===== src/rtl/uv_mqueue.sv =====
// uv_mqueue: multi-channel FIFO. CH_NUM queues share one banked storage array,
// one write port and one read port, each steered by a channel index.
module uv_mqueue #(
    parameter int DAT_WIDTH  = 32,
    parameter int PTR_WIDTH  = 3,
    parameter int CH_NUM     = 4,
    parameter int CH_WIDTH   = 2,
    parameter bit ZERO_RDLY  = 1,
    parameter int AFULL_LVL  = (1 << PTR_WIDTH) - 1,
    parameter int AEMPTY_LVL = 1
) (
    input  logic                            clk,
    input  logic                            rst,
    input  logic                            wr_vld,
    input  logic [CH_WIDTH-1:0]             wr_ch,
    input  logic [DAT_WIDTH-1:0]            wr_dat,
    output logic                            wr_rdy,
    input  logic                            rd_vld,
    input  logic [CH_WIDTH-1:0]             rd_ch,
    output logic [DAT_WIDTH-1:0]            rd_dat,
    output logic                            rd_rdy,
    input  logic [CH_NUM-1:0]               clr,
    output logic [CH_NUM*(PTR_WIDTH+1)-1:0] len,
    output logic [CH_NUM-1:0]               full,
    output logic [CH_NUM-1:0]               empty,
    output logic [CH_NUM-1:0]               afull,
    output logic [CH_NUM-1:0]               aempty,
    output logic [CH_NUM-1:0]               ovf,
    output logic [CH_NUM-1:0]               udf
);
    localparam int QUE_DEPTH = 1 << PTR_WIDTH;
    localparam int LW        = PTR_WIDTH + 1;
    localparam int AW        = $clog2(CH_NUM * QUE_DEPTH);
    localparam logic [LW-1:0]        DEPTH_L = LW'(QUE_DEPTH);
    localparam logic [LW-1:0]        AF_L    = LW'(AFULL_LVL);
    localparam logic [LW-1:0]        AE_L    = LW'(AEMPTY_LVL);
    localparam logic [LW-1:0]        CNT_ONE = LW'(1);
    localparam logic [PTR_WIDTH-1:0] PTR_ONE = PTR_WIDTH'(1);

    logic [PTR_WIDTH-1:0] wr_ptr [CH_NUM];
    logic [PTR_WIDTH-1:0] rd_ptr [CH_NUM];
    logic [LW-1:0]        cnt    [CH_NUM];
    logic [DAT_WIDTH-1:0] mem    [CH_NUM*QUE_DEPTH];

    logic [CH_NUM-1:0]    wr_hit, rd_hit, wr_fire_c, rd_fire_c;
    logic [PTR_WIDTH-1:0] wr_slot, rd_slot;
    logic [AW-1:0]        waddr, raddr;
    logic [DAT_WIDTH-1:0] rd_head;

    // Channel decode: an out-of-range index hits no channel, so it can never fire.
    always_comb begin
        wr_hit    = '0;
        rd_hit    = '0;
        wr_fire_c = '0;
        rd_fire_c = '0;
        wr_slot   = '0;
        rd_slot   = '0;
        for (int c = 0; c < CH_NUM; c++) begin
            wr_hit[c]    = (wr_ch == CH_WIDTH'(c));
            rd_hit[c]    = (rd_ch == CH_WIDTH'(c));
            // Full uses registered state: a same-cycle pop does not make room.
            wr_fire_c[c] = wr_vld & wr_hit[c] & (clr[c] | ~full[c]);
            rd_fire_c[c] = rd_vld & rd_hit[c] & ~clr[c] & ~empty[c];
            // A clear restarts the channel, so a concurrent write lands in slot 0.
            if (wr_hit[c]) wr_slot = clr[c] ? '0 : wr_ptr[c];
            if (rd_hit[c]) rd_slot = rd_ptr[c];
        end
    end

    // Handshakes and flat addresses; {ch, ptr} equals ch*QUE_DEPTH + ptr.
    always_comb begin
        wr_rdy  = |(wr_hit & (clr | ~full));
        rd_rdy  = |(rd_hit & ~clr & ~empty);
        waddr   = AW'({wr_ch, wr_slot});
        raddr   = AW'({rd_ch, rd_slot});
        rd_head = (|rd_hit) ? mem[raddr] : '0;
    end

    // Storage array, intentionally not reset.
    always_ff @(posedge clk) begin
        if (|wr_fire_c) mem[waddr] <= wr_dat;
    end

    // Per-channel pointers, length and sticky error flags.
    always_ff @(posedge clk or posedge rst) begin
        if (rst) begin
            for (int c = 0; c < CH_NUM; c++) begin
                wr_ptr[c] <= '0;
                rd_ptr[c] <= '0;
                cnt[c]    <= '0;
            end
            ovf <= '0;
            udf <= '0;
        end else begin
            for (int c = 0; c < CH_NUM; c++) begin
                if (clr[c]) begin
                    wr_ptr[c] <= wr_fire_c[c] ? PTR_ONE : '0;
                    cnt[c]    <= wr_fire_c[c] ? CNT_ONE : '0;
                    rd_ptr[c] <= '0;
                    ovf[c]    <= 1'b0;
                    udf[c]    <= 1'b0;
                end else begin
                    if (wr_fire_c[c]) wr_ptr[c] <= wr_ptr[c] + PTR_ONE;
                    if (rd_fire_c[c]) rd_ptr[c] <= rd_ptr[c] + PTR_ONE;
                    case ({wr_fire_c[c], rd_fire_c[c]})
                        2'b10:   cnt[c] <= cnt[c] + CNT_ONE;
                        2'b01:   cnt[c] <= cnt[c] - CNT_ONE;
                        default: cnt[c] <= cnt[c];
                    endcase
                    if (wr_vld & wr_hit[c] & full[c])  ovf[c] <= 1'b1;
                    if (rd_vld & rd_hit[c] & empty[c]) udf[c] <= 1'b1;
                end
            end
        end
    end

    // Level flags decoded from the registered lengths.
    always_comb begin
        len    = '0;
        full   = '0;
        empty  = '0;
        afull  = '0;
        aempty = '0;
        for (int c = 0; c < CH_NUM; c++) begin
            len[c*LW +: LW] = cnt[c];
            full[c]         = (cnt[c] == DEPTH_L);
            empty[c]        = (cnt[c] == '0);
            afull[c]        = (cnt[c] >= AF_L);
            aempty[c]       = (cnt[c] <= AE_L);
        end
    end

    generate
        if (ZERO_RDLY) begin : g_comb_rd
            assign rd_dat = rd_head;
        end else begin : g_reg_rd
            logic [DAT_WIDTH-1:0] rd_q;
            // Capture the popped entry; held until the next pop.
            always_ff @(posedge clk or posedge rst) begin
                if (rst)             rd_q <= '0;
                else if (|rd_fire_c) rd_q <= rd_head;
            end
            assign rd_dat = rd_q;
        end
    endgenerate

endmodule

===== config.mk =====
export PLATFORM = ihp-sg13g2
export DESIGN_NAME = uv_mqueue
export DESIGN_NICKNAME = d
export VERILOG_FILES = /design/src/rtl/uv_mqueue.sv
export SDC_FILE = /design/constraint.sdc
export NUM_CORES = 1
export LEC_CHECK = 0
export ABC_AREA = 1
export BUFFER_PORTS_ARGS = -buffer_cell sg13g2_buf_2
export CORE_ASPECT_RATIO = 1.25
export CORE_MARGIN = 20
export CORE_UTILIZATION = 60
export CTS_CLUSTER_SIZE = 4
export DETAILED_ROUTE_END_ITERATION = 16
export MAX_ROUTING_LAYER = Metal4
export PLACE_DENSITY = 0.79
export SLEW_MARGIN = 30
export SYNTH_ARGS = -nofsm -noshare
export SYNTH_HDL_FRONTEND = slang
export SYNTH_SLANG_ARGS = --single-unit

===== constraint.sdc =====
create_clock -name clk -period 5.1 [get_ports clk]
set_input_delay 1.02 -clock clk [delete_from_list [all_inputs] [get_ports clk]]
set_output_delay 1.02 -clock clk [all_outputs]
set_load 0.05 [all_outputs]

==> results of run 1 <==
## synthesized netlist by cell type, drive strengths merged
| cell | n |
|---|---|
| or2 | 1 |
| nor4 | 4 |
| a21oi | 38 |
| o21ai | 536 |
| inv | 201 |
| dfrbpq | 1072 |
| nor2 | 138 |
| nor3 | 23 |
| tiehi | 1 |
| and3 | 2 |
| nand2 | 1869 |
| nand2b | 931 |
| nor2b | 139 |
| nand4 | 22 |
| buf | 662 |
| a221oi | 1 |
| nand3 | 1331 |
| xnor2 | 4 |
| and4 | 1 |
## report_power, final
group / switching [mW] / internal (mW)
logic: 1.29 / 0.630
registers: 0.213 / 12.2
clock network: 3.80 / 10.9
## cell usage in the layout (no fill, tap or decap), drive strengths merged, types with 4 or more instances in the layout
cell,n
inv,201
xnor2,4
nand2,1869
nor3,23
nand2b,931
nand3,1331
o21ai,536
nor2b,139
nor4,4
nand4,22
a21oi,38
buf,1421
tiehi,1024
dfrbpq,1072
nor2,138
## sequential cells by signal (all words and copies together) (netlist names)
| name | count |
|---|---|
| udf | 4 |
| len | 16 |
| wr_ptr | 12 |
| rd_ptr | 12 |
| ovf | 4 |
| mem | 1024 |
## worst paths after layout
kind,start,end,slack (ns),cells after the start
min,mem[13][0],mem[13][0],0.28,2
max,rd_ch[0],rd_dat[7],0.50,18
max in group asynchronous,rst,rd_ptr[8],3.62,4
min reg2reg,mem[13][0],mem[13][0],0.28,2
min in group asynchronous,rst,wr_ptr[4],0.91,2
max reg2reg,wr_ptr[8],mem[25][24],2.15,11
## layer usage
metal	part of all wire	routed length, microns	global-route usage	up-vias
Metal1	-	-	-	26000
Metal2	0.50	134000	0.391	25500
Metal3	0.39	105000	0.212	3270
Metal4	0.11	29400	0.0239	0
Metal5	0	0	-	-
## cell type report
type / instances / share of cell area
antenna: 1 / 0.0000417
sequential: 1072 / 0.402
multi-input combinational: 5040 / 0.337
clock buffer: 385 / 0.134
timing repair buffer: 1036 / 0.0613
tie: 1024 / 0.0569
inverter: 201 / 0.00867
## worst max-delay path: stages
cell	delay, ns
buf_2	0.09
buf_1	0.17
nor2_2	0.17
nand2_1	0.08
nand2_1	0.06
inv_1	0.04
nand2_1	0.34
buf_4	0.26
buf_1	0.22
buf_1	0.17
nand2b_1	0.09
nand3_1	0.05
nand3_1	0.20
nand2_1	0.15
nor2b_1	0.06
nor2_1	0.09
nand2_1	0.15
buf_2	0.19
## metrics by stage
stage               cell area (sq um)  cells
CTS                            131000   8758
detailed placement             113000   8373
finish                         131000   8759
global route                   131000   8759
global placement               113000   8373
floorplan                      120000   7999
## cells by family (layout without fill, tap and decap cells)
family          after synthesis  after routing
other cells                   1           1025
xor+xnor                      4              4
buf+inv                     863           1622
simple gates               4461           4461
flops                      1072           1072
compound gates              575            575
==> reports/qor.tcl, run 1 <==
set qor(worst_slew_margin_rel) 0.608
set qor(period_share) 0.902
set qor(post_synthesis_compound_gate_area_fraction) 0.0464
set qor(largest_net_degree_at_the_start_of_global_routing) 17
set qor(yosys_warn_count) 1
set qor(port-buffer-count) 117
set qor(cp.arrival_ns) 3.58
set qor(first_global_vias) 52000
set qor(layout-drive-gt1-share) 0.123
set qor(grt.total_usage) 0.209
set qor(static-leakage-power_nw) 4450
set qor(critical_path.max_fanout) 8
set qor(worst-setup-path-type) {in2out}
set qor(area_of_the_core_sq_um) 186000
set qor(finalWeightedCongestion) 0.646
set qor(postCtsHoldBufs) 0
set qor(multi_input_logic_area_sq_um) 44000
set qor(die_height_microns) 525
set qor(outcome) {complete, but fails checks}
set qor(worst_setup_skew_after_layout_ns) 0.0262
set qor(synth_sequential_area_ratio) 0.466
set qor(worst-endpoint-required_ns) 4.08
set qor(max_freq_ghz) 0.217
set qor(maxCapViolCount) 0
set qor(pwr_density_cell_nw_per_um2) 222
set qor(dieArea_sq_um) 224000
set qor(drc_violations_left) 0
set qor(dominant_combinational_cell_family_by_area_after_synthesis) {simple AND/OR/NAND/NOR gates}
set qor(drv_fanout) 1
set qor(drt_antenna_net_count) 0
set qor(wl_per_cell_microns) 30.7
set qor(finish.net_count) 8768
set qor(clock_tree_from_tritoncts) {built}
set qor(tightest_slew_ns) 0.982
set qor(setup-tns-final_ns) 0
set qor(hpwlAfterDp_mm) 202
set qor(vdd_ir_drop_max_mv) 4.71
set qor(clkTransAtPathRegs_ns) 0.02
set qor(first_iter_violations) 4907
set qor(n_fill_cell) 8303
set qor(crit_path_start_kind) {input port}
set qor(die-width_microns) 428
set qor(grt_setup_unrepaired) {false}
set qor(failed_checks) {fanout limit}
set qor(tritoncts_num_sinks) 1072
set qor(pin_count) 118
set qor(utilization) 0.702
set qor(finalSetupViolCount) 0
set qor(crit_path_end_kind) {output port}
set qor(cts-root-buf) {buf_16}
set qor(placement_rows) 127
set qor(final_max_slew_viol_count) 0
set qor(final.setup.worst_slack_ns) 0.498
set qor(finalWirelength_mm) 268
set qor(synth_xor_xnor_area_share) 0.000515
set qor(synth.avg_cell_area_sq_um) 16.2
set qor(h_tree_level_count) 6
set qor(dpl_worst_slack_ns) 0.547
set qor(timing.final.hold_violations) 0
set qor(simple_gate_share_of_the_synthesized_area) 0.344
set qor(grt-ovfl-total) 0
set qor(grt_first_pass_wirelength_mm) 398
set qor(initial_antenna_violation_count) 4
set qor(synthToLayoutAreaGrowth_pct) 15.9
set qor(ys_top_cells_by_area) {dfrbpq_1 47%, nand3_1 11%, nand2_1 9.0%}
set qor(synth_area_leader_cell) {dfrbpq_1}
set qor(worstHoldPathType) {reg2reg}
set qor(synth_top_area_frac) 0.466
set qor(seq_cell_area_sq_um) 52500
set qor(cts-buffers-inserted) 349
set qor(viasPerCell) 6.25
set qor(p_total_mw) 29.0
set qor(distinct_cells_synth) 30
set qor(period_needed_ns) 4.60
set qor(dr.pass1.iters) 5
set qor(vias) 54700
set qor(worst_skew_pair.late_latency_ns) 0.44
set qor(tapcell.inserted) 0
set qor(cell_count_after_synthesis) 6976
set qor(postSynthRegisterBits) 1072
set qor(yosys-mux-area-fraction) 0
set qor(worst_hold_slack_ns) 0.282
set qor(cts_setup_buffers) 0
set qor(synth.cell_area_sq_um) 113000
set qor(post_cts.resized_instances) 0
set qor(initial_core_util) 0.606
set qor(clock_tree.buffer_depth) 4
(Power assumes the default switching activity.)
==> inputs of run 2 (changes only) <==
--- a/config.mk
+++ b/config.mk
@@ -7,13 +7,15 @@
 export LEC_CHECK = 0
 export ABC_AREA = 1
 export BUFFER_PORTS_ARGS = -buffer_cell sg13g2_buf_2
+export CELL_PAD_IN_SITES_DETAIL_PLACEMENT = 1
+export CELL_PAD_IN_SITES_GLOBAL_PLACEMENT = 1
 export CORE_ASPECT_RATIO = 1.25
 export CORE_MARGIN = 20
-export CORE_UTILIZATION = 60
+export CORE_UTILIZATION = 55
 export CTS_CLUSTER_SIZE = 4
 export DETAILED_ROUTE_END_ITERATION = 16
 export MAX_ROUTING_LAYER = Metal4
-export PLACE_DENSITY = 0.79
+export PLACE_DENSITY_LB_ADDON = 0.1
 export SLEW_MARGIN = 30
 export SYNTH_ARGS = -nofsm -noshare
 export SYNTH_HDL_FRONTEND = slang
==> run 2 against run 1 <==
Largest cell class unchanged. The flow still finishes with violations (fanout limit). Setup slack worse by 0.059 ns. Flip-flop and latch count unchanged. Maximum frequency down 1.3%. Global-route usage up 0.71 points.
==> reports/qor.tcl, run 2 (synthesis gave the netlist of run 1 again) <==
set qor(timing.reg2reg.worst_path_depth) 9 ;# was 11
set qor(area_of_the_core_sq_um) 203000 ;# was 186,000 sq um
set qor(finalWeightedCongestion) 0.600 ;# was 0.646
set qor(pwr_density_cell_nw_per_um2) 223 ;# was 222 nW/um^2
set qor(worst_slew_margin_rel) 0.489 ;# was 0.608
set qor(power_switching_share) 0.185 ;# was 0.183
set qor(final_max_slew_viol_count) 0 ;# unchanged
set qor(grt.total_usage) 0.217 ;# was 0.209
set qor(post_cts.resized_instances) 0 ;# unchanged
set qor(dieArea_sq_um) 243000 ;# was 224,000 sq um
set qor(mostFrequentLayoutCells) {1,404 x nand2_1, 1,331 x nand3_1, 1,072 x dfrbpq_1} ;# unchanged
set qor(timing.final.hold_violations) 0 ;# unchanged
set qor(tritoncts_num_sinks) 1072 ;# unchanged
set qor(initial_core_util) 0.554 ;# was 0.606
set qor(die_height_microns) 546 ;# was 525 microns
set qor(maxCapViolCount) 0 ;# unchanged
set qor(tapcell.inserted) 0 ;# unchanged
set qor(cp_slowest_cell) {nor2_1} ;# was nand2_1
set qor(period_needed_ns) 4.66 ;# was 4.60 ns
set qor(critPathTopFamily) {simple AND/OR/NAND/NOR gates} ;# unchanged
set qor(worst-endpoint-required_ns) 4.08 ;# about the same
set qor(place_area_sq_um) 113000 ;# about the same
set qor(synthToLayoutAreaGrowth_pct) 16.0 ;# was 15.9%
set qor(port-buffer-count) 117 ;# unchanged
set qor(critical_path_depth) 16 ;# was 18
set qor(layout-drive-gt1-share) 0.126 ;# was 0.123
set qor(cpPeakStageDelay_ns) 0.69 ;# was 0.34 ns
set qor(finish.net_count) 8769 ;# was 8,768
set qor(worstHoldPathType) {reg2reg} ;# unchanged
set qor(drv_fanout) 1 ;# unchanged
set qor(post-place-cells) 8374 ;# was 8,373
set qor(final_common_cell) {nand2_1} ;# unchanged
set qor(vdd_ir_drop_max_mv) 5.68 ;# was 4.71 mV
set qor(hpwlAfterDp_mm) 223 ;# was 202 mm
set qor(first_global_vias) 54100 ;# was 52,000
set qor(cts-buffers-inserted) 349 ;# unchanged
set qor(reg2reg_setup_slack_ns) 2.00 ;# was 2.15 ns
set qor(h_tree_level_count) 6 ;# unchanged
set qor(viasPerCell) 6.08 ;# was 6.25
set qor(cp.arrival_ns) 3.64 ;# was 3.58 ns
set qor(placement_rows) 133 ;# was 127
set qor(grt_first_pass_wirelength_mm) 439 ;# was 398 mm
set qor(initial_antenna_violation_count) 6 ;# was 4
set qor(drt_antenna_net_count) 0 ;# unchanged
set qor(largest_reg_flops) 1024 ;# unchanged
set qor(largest_register) {mem} ;# unchanged
set qor(postCtsHoldBufs) 0 ;# unchanged
set qor(finalInstanceArea_sq_um) 131000 ;# about the same
set qor(worst-setup-path-type) {in2out} ;# unchanged
set qor(grt_setup_unrepaired) {false} ;# unchanged
set qor(cts_setup_buffers) 0 ;# unchanged
set qor(clkTransAtPathRegs_ns) 0.02 ;# about the same
set qor(setup-tns-final_ns) 0 ;# unchanged
set qor(pin_count) 118 ;# unchanged
set qor(drc_violations_left) 0 ;# unchanged
set qor(p_clk_frac) 0.509 ;# was 0.507
set qor(p_total_mw) 29.1 ;# was 29.0 mW
set qor(power.switching_mw) 5.40 ;# was 5.30 mW
set qor(die-width_microns) 445 ;# was 428 microns
set qor(critPathMostFrequentCell) {buf_2} ;# was nand2_1
set qor(hold_depth) 2 ;# unchanged
set qor(failed_checks) {fanout limit} ;# unchanged
set qor(crit_path_start_kind) {input port} ;# unchanged
set qor(worst_setup_skew_after_layout_ns) 0.0195 ;# was 0.0262 ns
set qor(critical_path.cell_chain) {buf_2 > buf_1 > inv_4 > nand3_1 > nand2_1 > nor2_1 > buf_2 > buf_2 > buf_2 > nand2b_1 > nand3_1 > nand3_1 > nor2b_1 > nor2_1 > nand2_1 > buf_2} ;# was buf_2 > buf_1 > nor2_2 > nand2_1 > nand2_1 > inv_1 > nand2_1 > buf_4 > buf_1 > buf_1 > nand2b_1 > nand3_1 > nand3_1 > nand2_1 > nor2b_1 > nor2_1 > nand2_1 > buf_2
set qor(tightest_slew_ns) 1.28 ;# was 0.982 ns
set qor(outcome) {complete, but fails checks} ;# unchanged
set qor(internal_power_mw) 23.7 ;# about the same
set qor(wl_per_cell_microns) 34.2 ;# was 30.7 microns
set qor(vias) 53200 ;# was 54,700
set qor(finalWirelength_mm) 300 ;# was 268 mm
set qor(p_comb_frac) 0.067 ;# was 0.066
set qor(finalSetupViolCount) 0 ;# unchanged
set qor(layout.cells.non_filler) 8762 ;# was 8,759
set qor(critPathBufInv) 7 ;# unchanged
set qor(worst_skew_pair.late_latency_ns) 0.45 ;# was 0.44 ns
set qor(seq_power_share) 0.425 ;# was 0.426
set qor(clock_tree_from_tritoncts) {built} ;# unchanged
set qor(largest_net_degree_at_the_start_of_global_routing) 17 ;# unchanged
set qor(static-leakage-power_nw) 4500 ;# was 4450 nW
set qor(n_fill_cell) 13300 ;# was 8,303
set qor(dr.pass1.iters) 5 ;# unchanged
set qor(cts-root-buf) {buf_16} ;# unchanged
set qor(grt-ovfl-total) 0 ;# unchanged
set qor(first_iter_violations) 3439 ;# was 4,907
set qor(critical_path.max_fanout) 8 ;# unchanged
set qor(period_share) 0.914 ;# was 0.902
set qor(worst_hold_slack_ns) 0.281 ;# was 0.282 ns
set qor(clock_tree.buffer_depth) 4 ;# unchanged
set qor(crit_path_end_kind) {output port} ;# unchanged
set qor(max_freq_ghz) 0.215 ;# was 0.217 GHz
[run 2: changes by cell type in the layout (fill, tap and decap cells not counted), sizes merged]
| cell | change |
|---|---|
| buf | +1 |
| antennanp | +2 |
[run 2: final timing paths]
path | start | endpoint
max in group asynchronous | rst | rd_ptr[9]
worst min-delay path | mem[13][26] | mem[13][26]
worst min register to register | mem[13][26] | mem[13][26]
worst max-delay path | rd_ch[0] | rd_dat[4]
worst max register to register | wr_ptr[8] | mem[2][26]
min in group asynchronous | rst | len[9]
[run 2: area by class of cell]
type,instances,area [sq um],area share
tie cells,1024,7430,0.0568
clock buffers,385,17500,0.134
repair buffers,1037,8190,0.0626
multi-input cells,5040,44000,0.337
diodes,3,16.3,0.000125
inverters,201,1130,0.00866
flip-flops and latches,1072,52500,0.402
[run 2: power by group through the flow]
stage	sequential [mW]	combinational [mW]	clock, mW
after global routing	12.4	2.14	15.2
after floorplan	12.4	1.44	0
final	12.4	1.94	14.8
after detailed placement	12.4	1.88	0
after global placement	12.4	1.83	0
after CTS	12.4	1.92	14.8
[run 2: through the flow]
stage          setup WS [ns]   util
2_1_floorplan           1.85      -
3_3_place_gp           0.465  0.557
3_5_place_dp           0.441  0.557
4_1_cts                0.401  0.643
5_1_grt                0.207  0.643
6_report               0.439  0.643
[run 2: worst reg2reg max path, stage by stage, from the launching register on]
cell and delay [ns]:
dfrbpq_1 0.18, inv_1 0.04, nor3_1 0.16, or2_1 0.22
nor4_2 0.37, buf_1 0.34, nand3_1 0.91, buf_1 0.36
buf_1 0.25, o21ai_1 0.14
[run 2: routing by layer]
layer   track usage  up-vias  wire (microns)
Metal5            -        -               0
Metal4       0.0122        0           17300
Metal3        0.230     1815          122000
Metal2        0.404    25500          160000
Metal1            -    25900               -
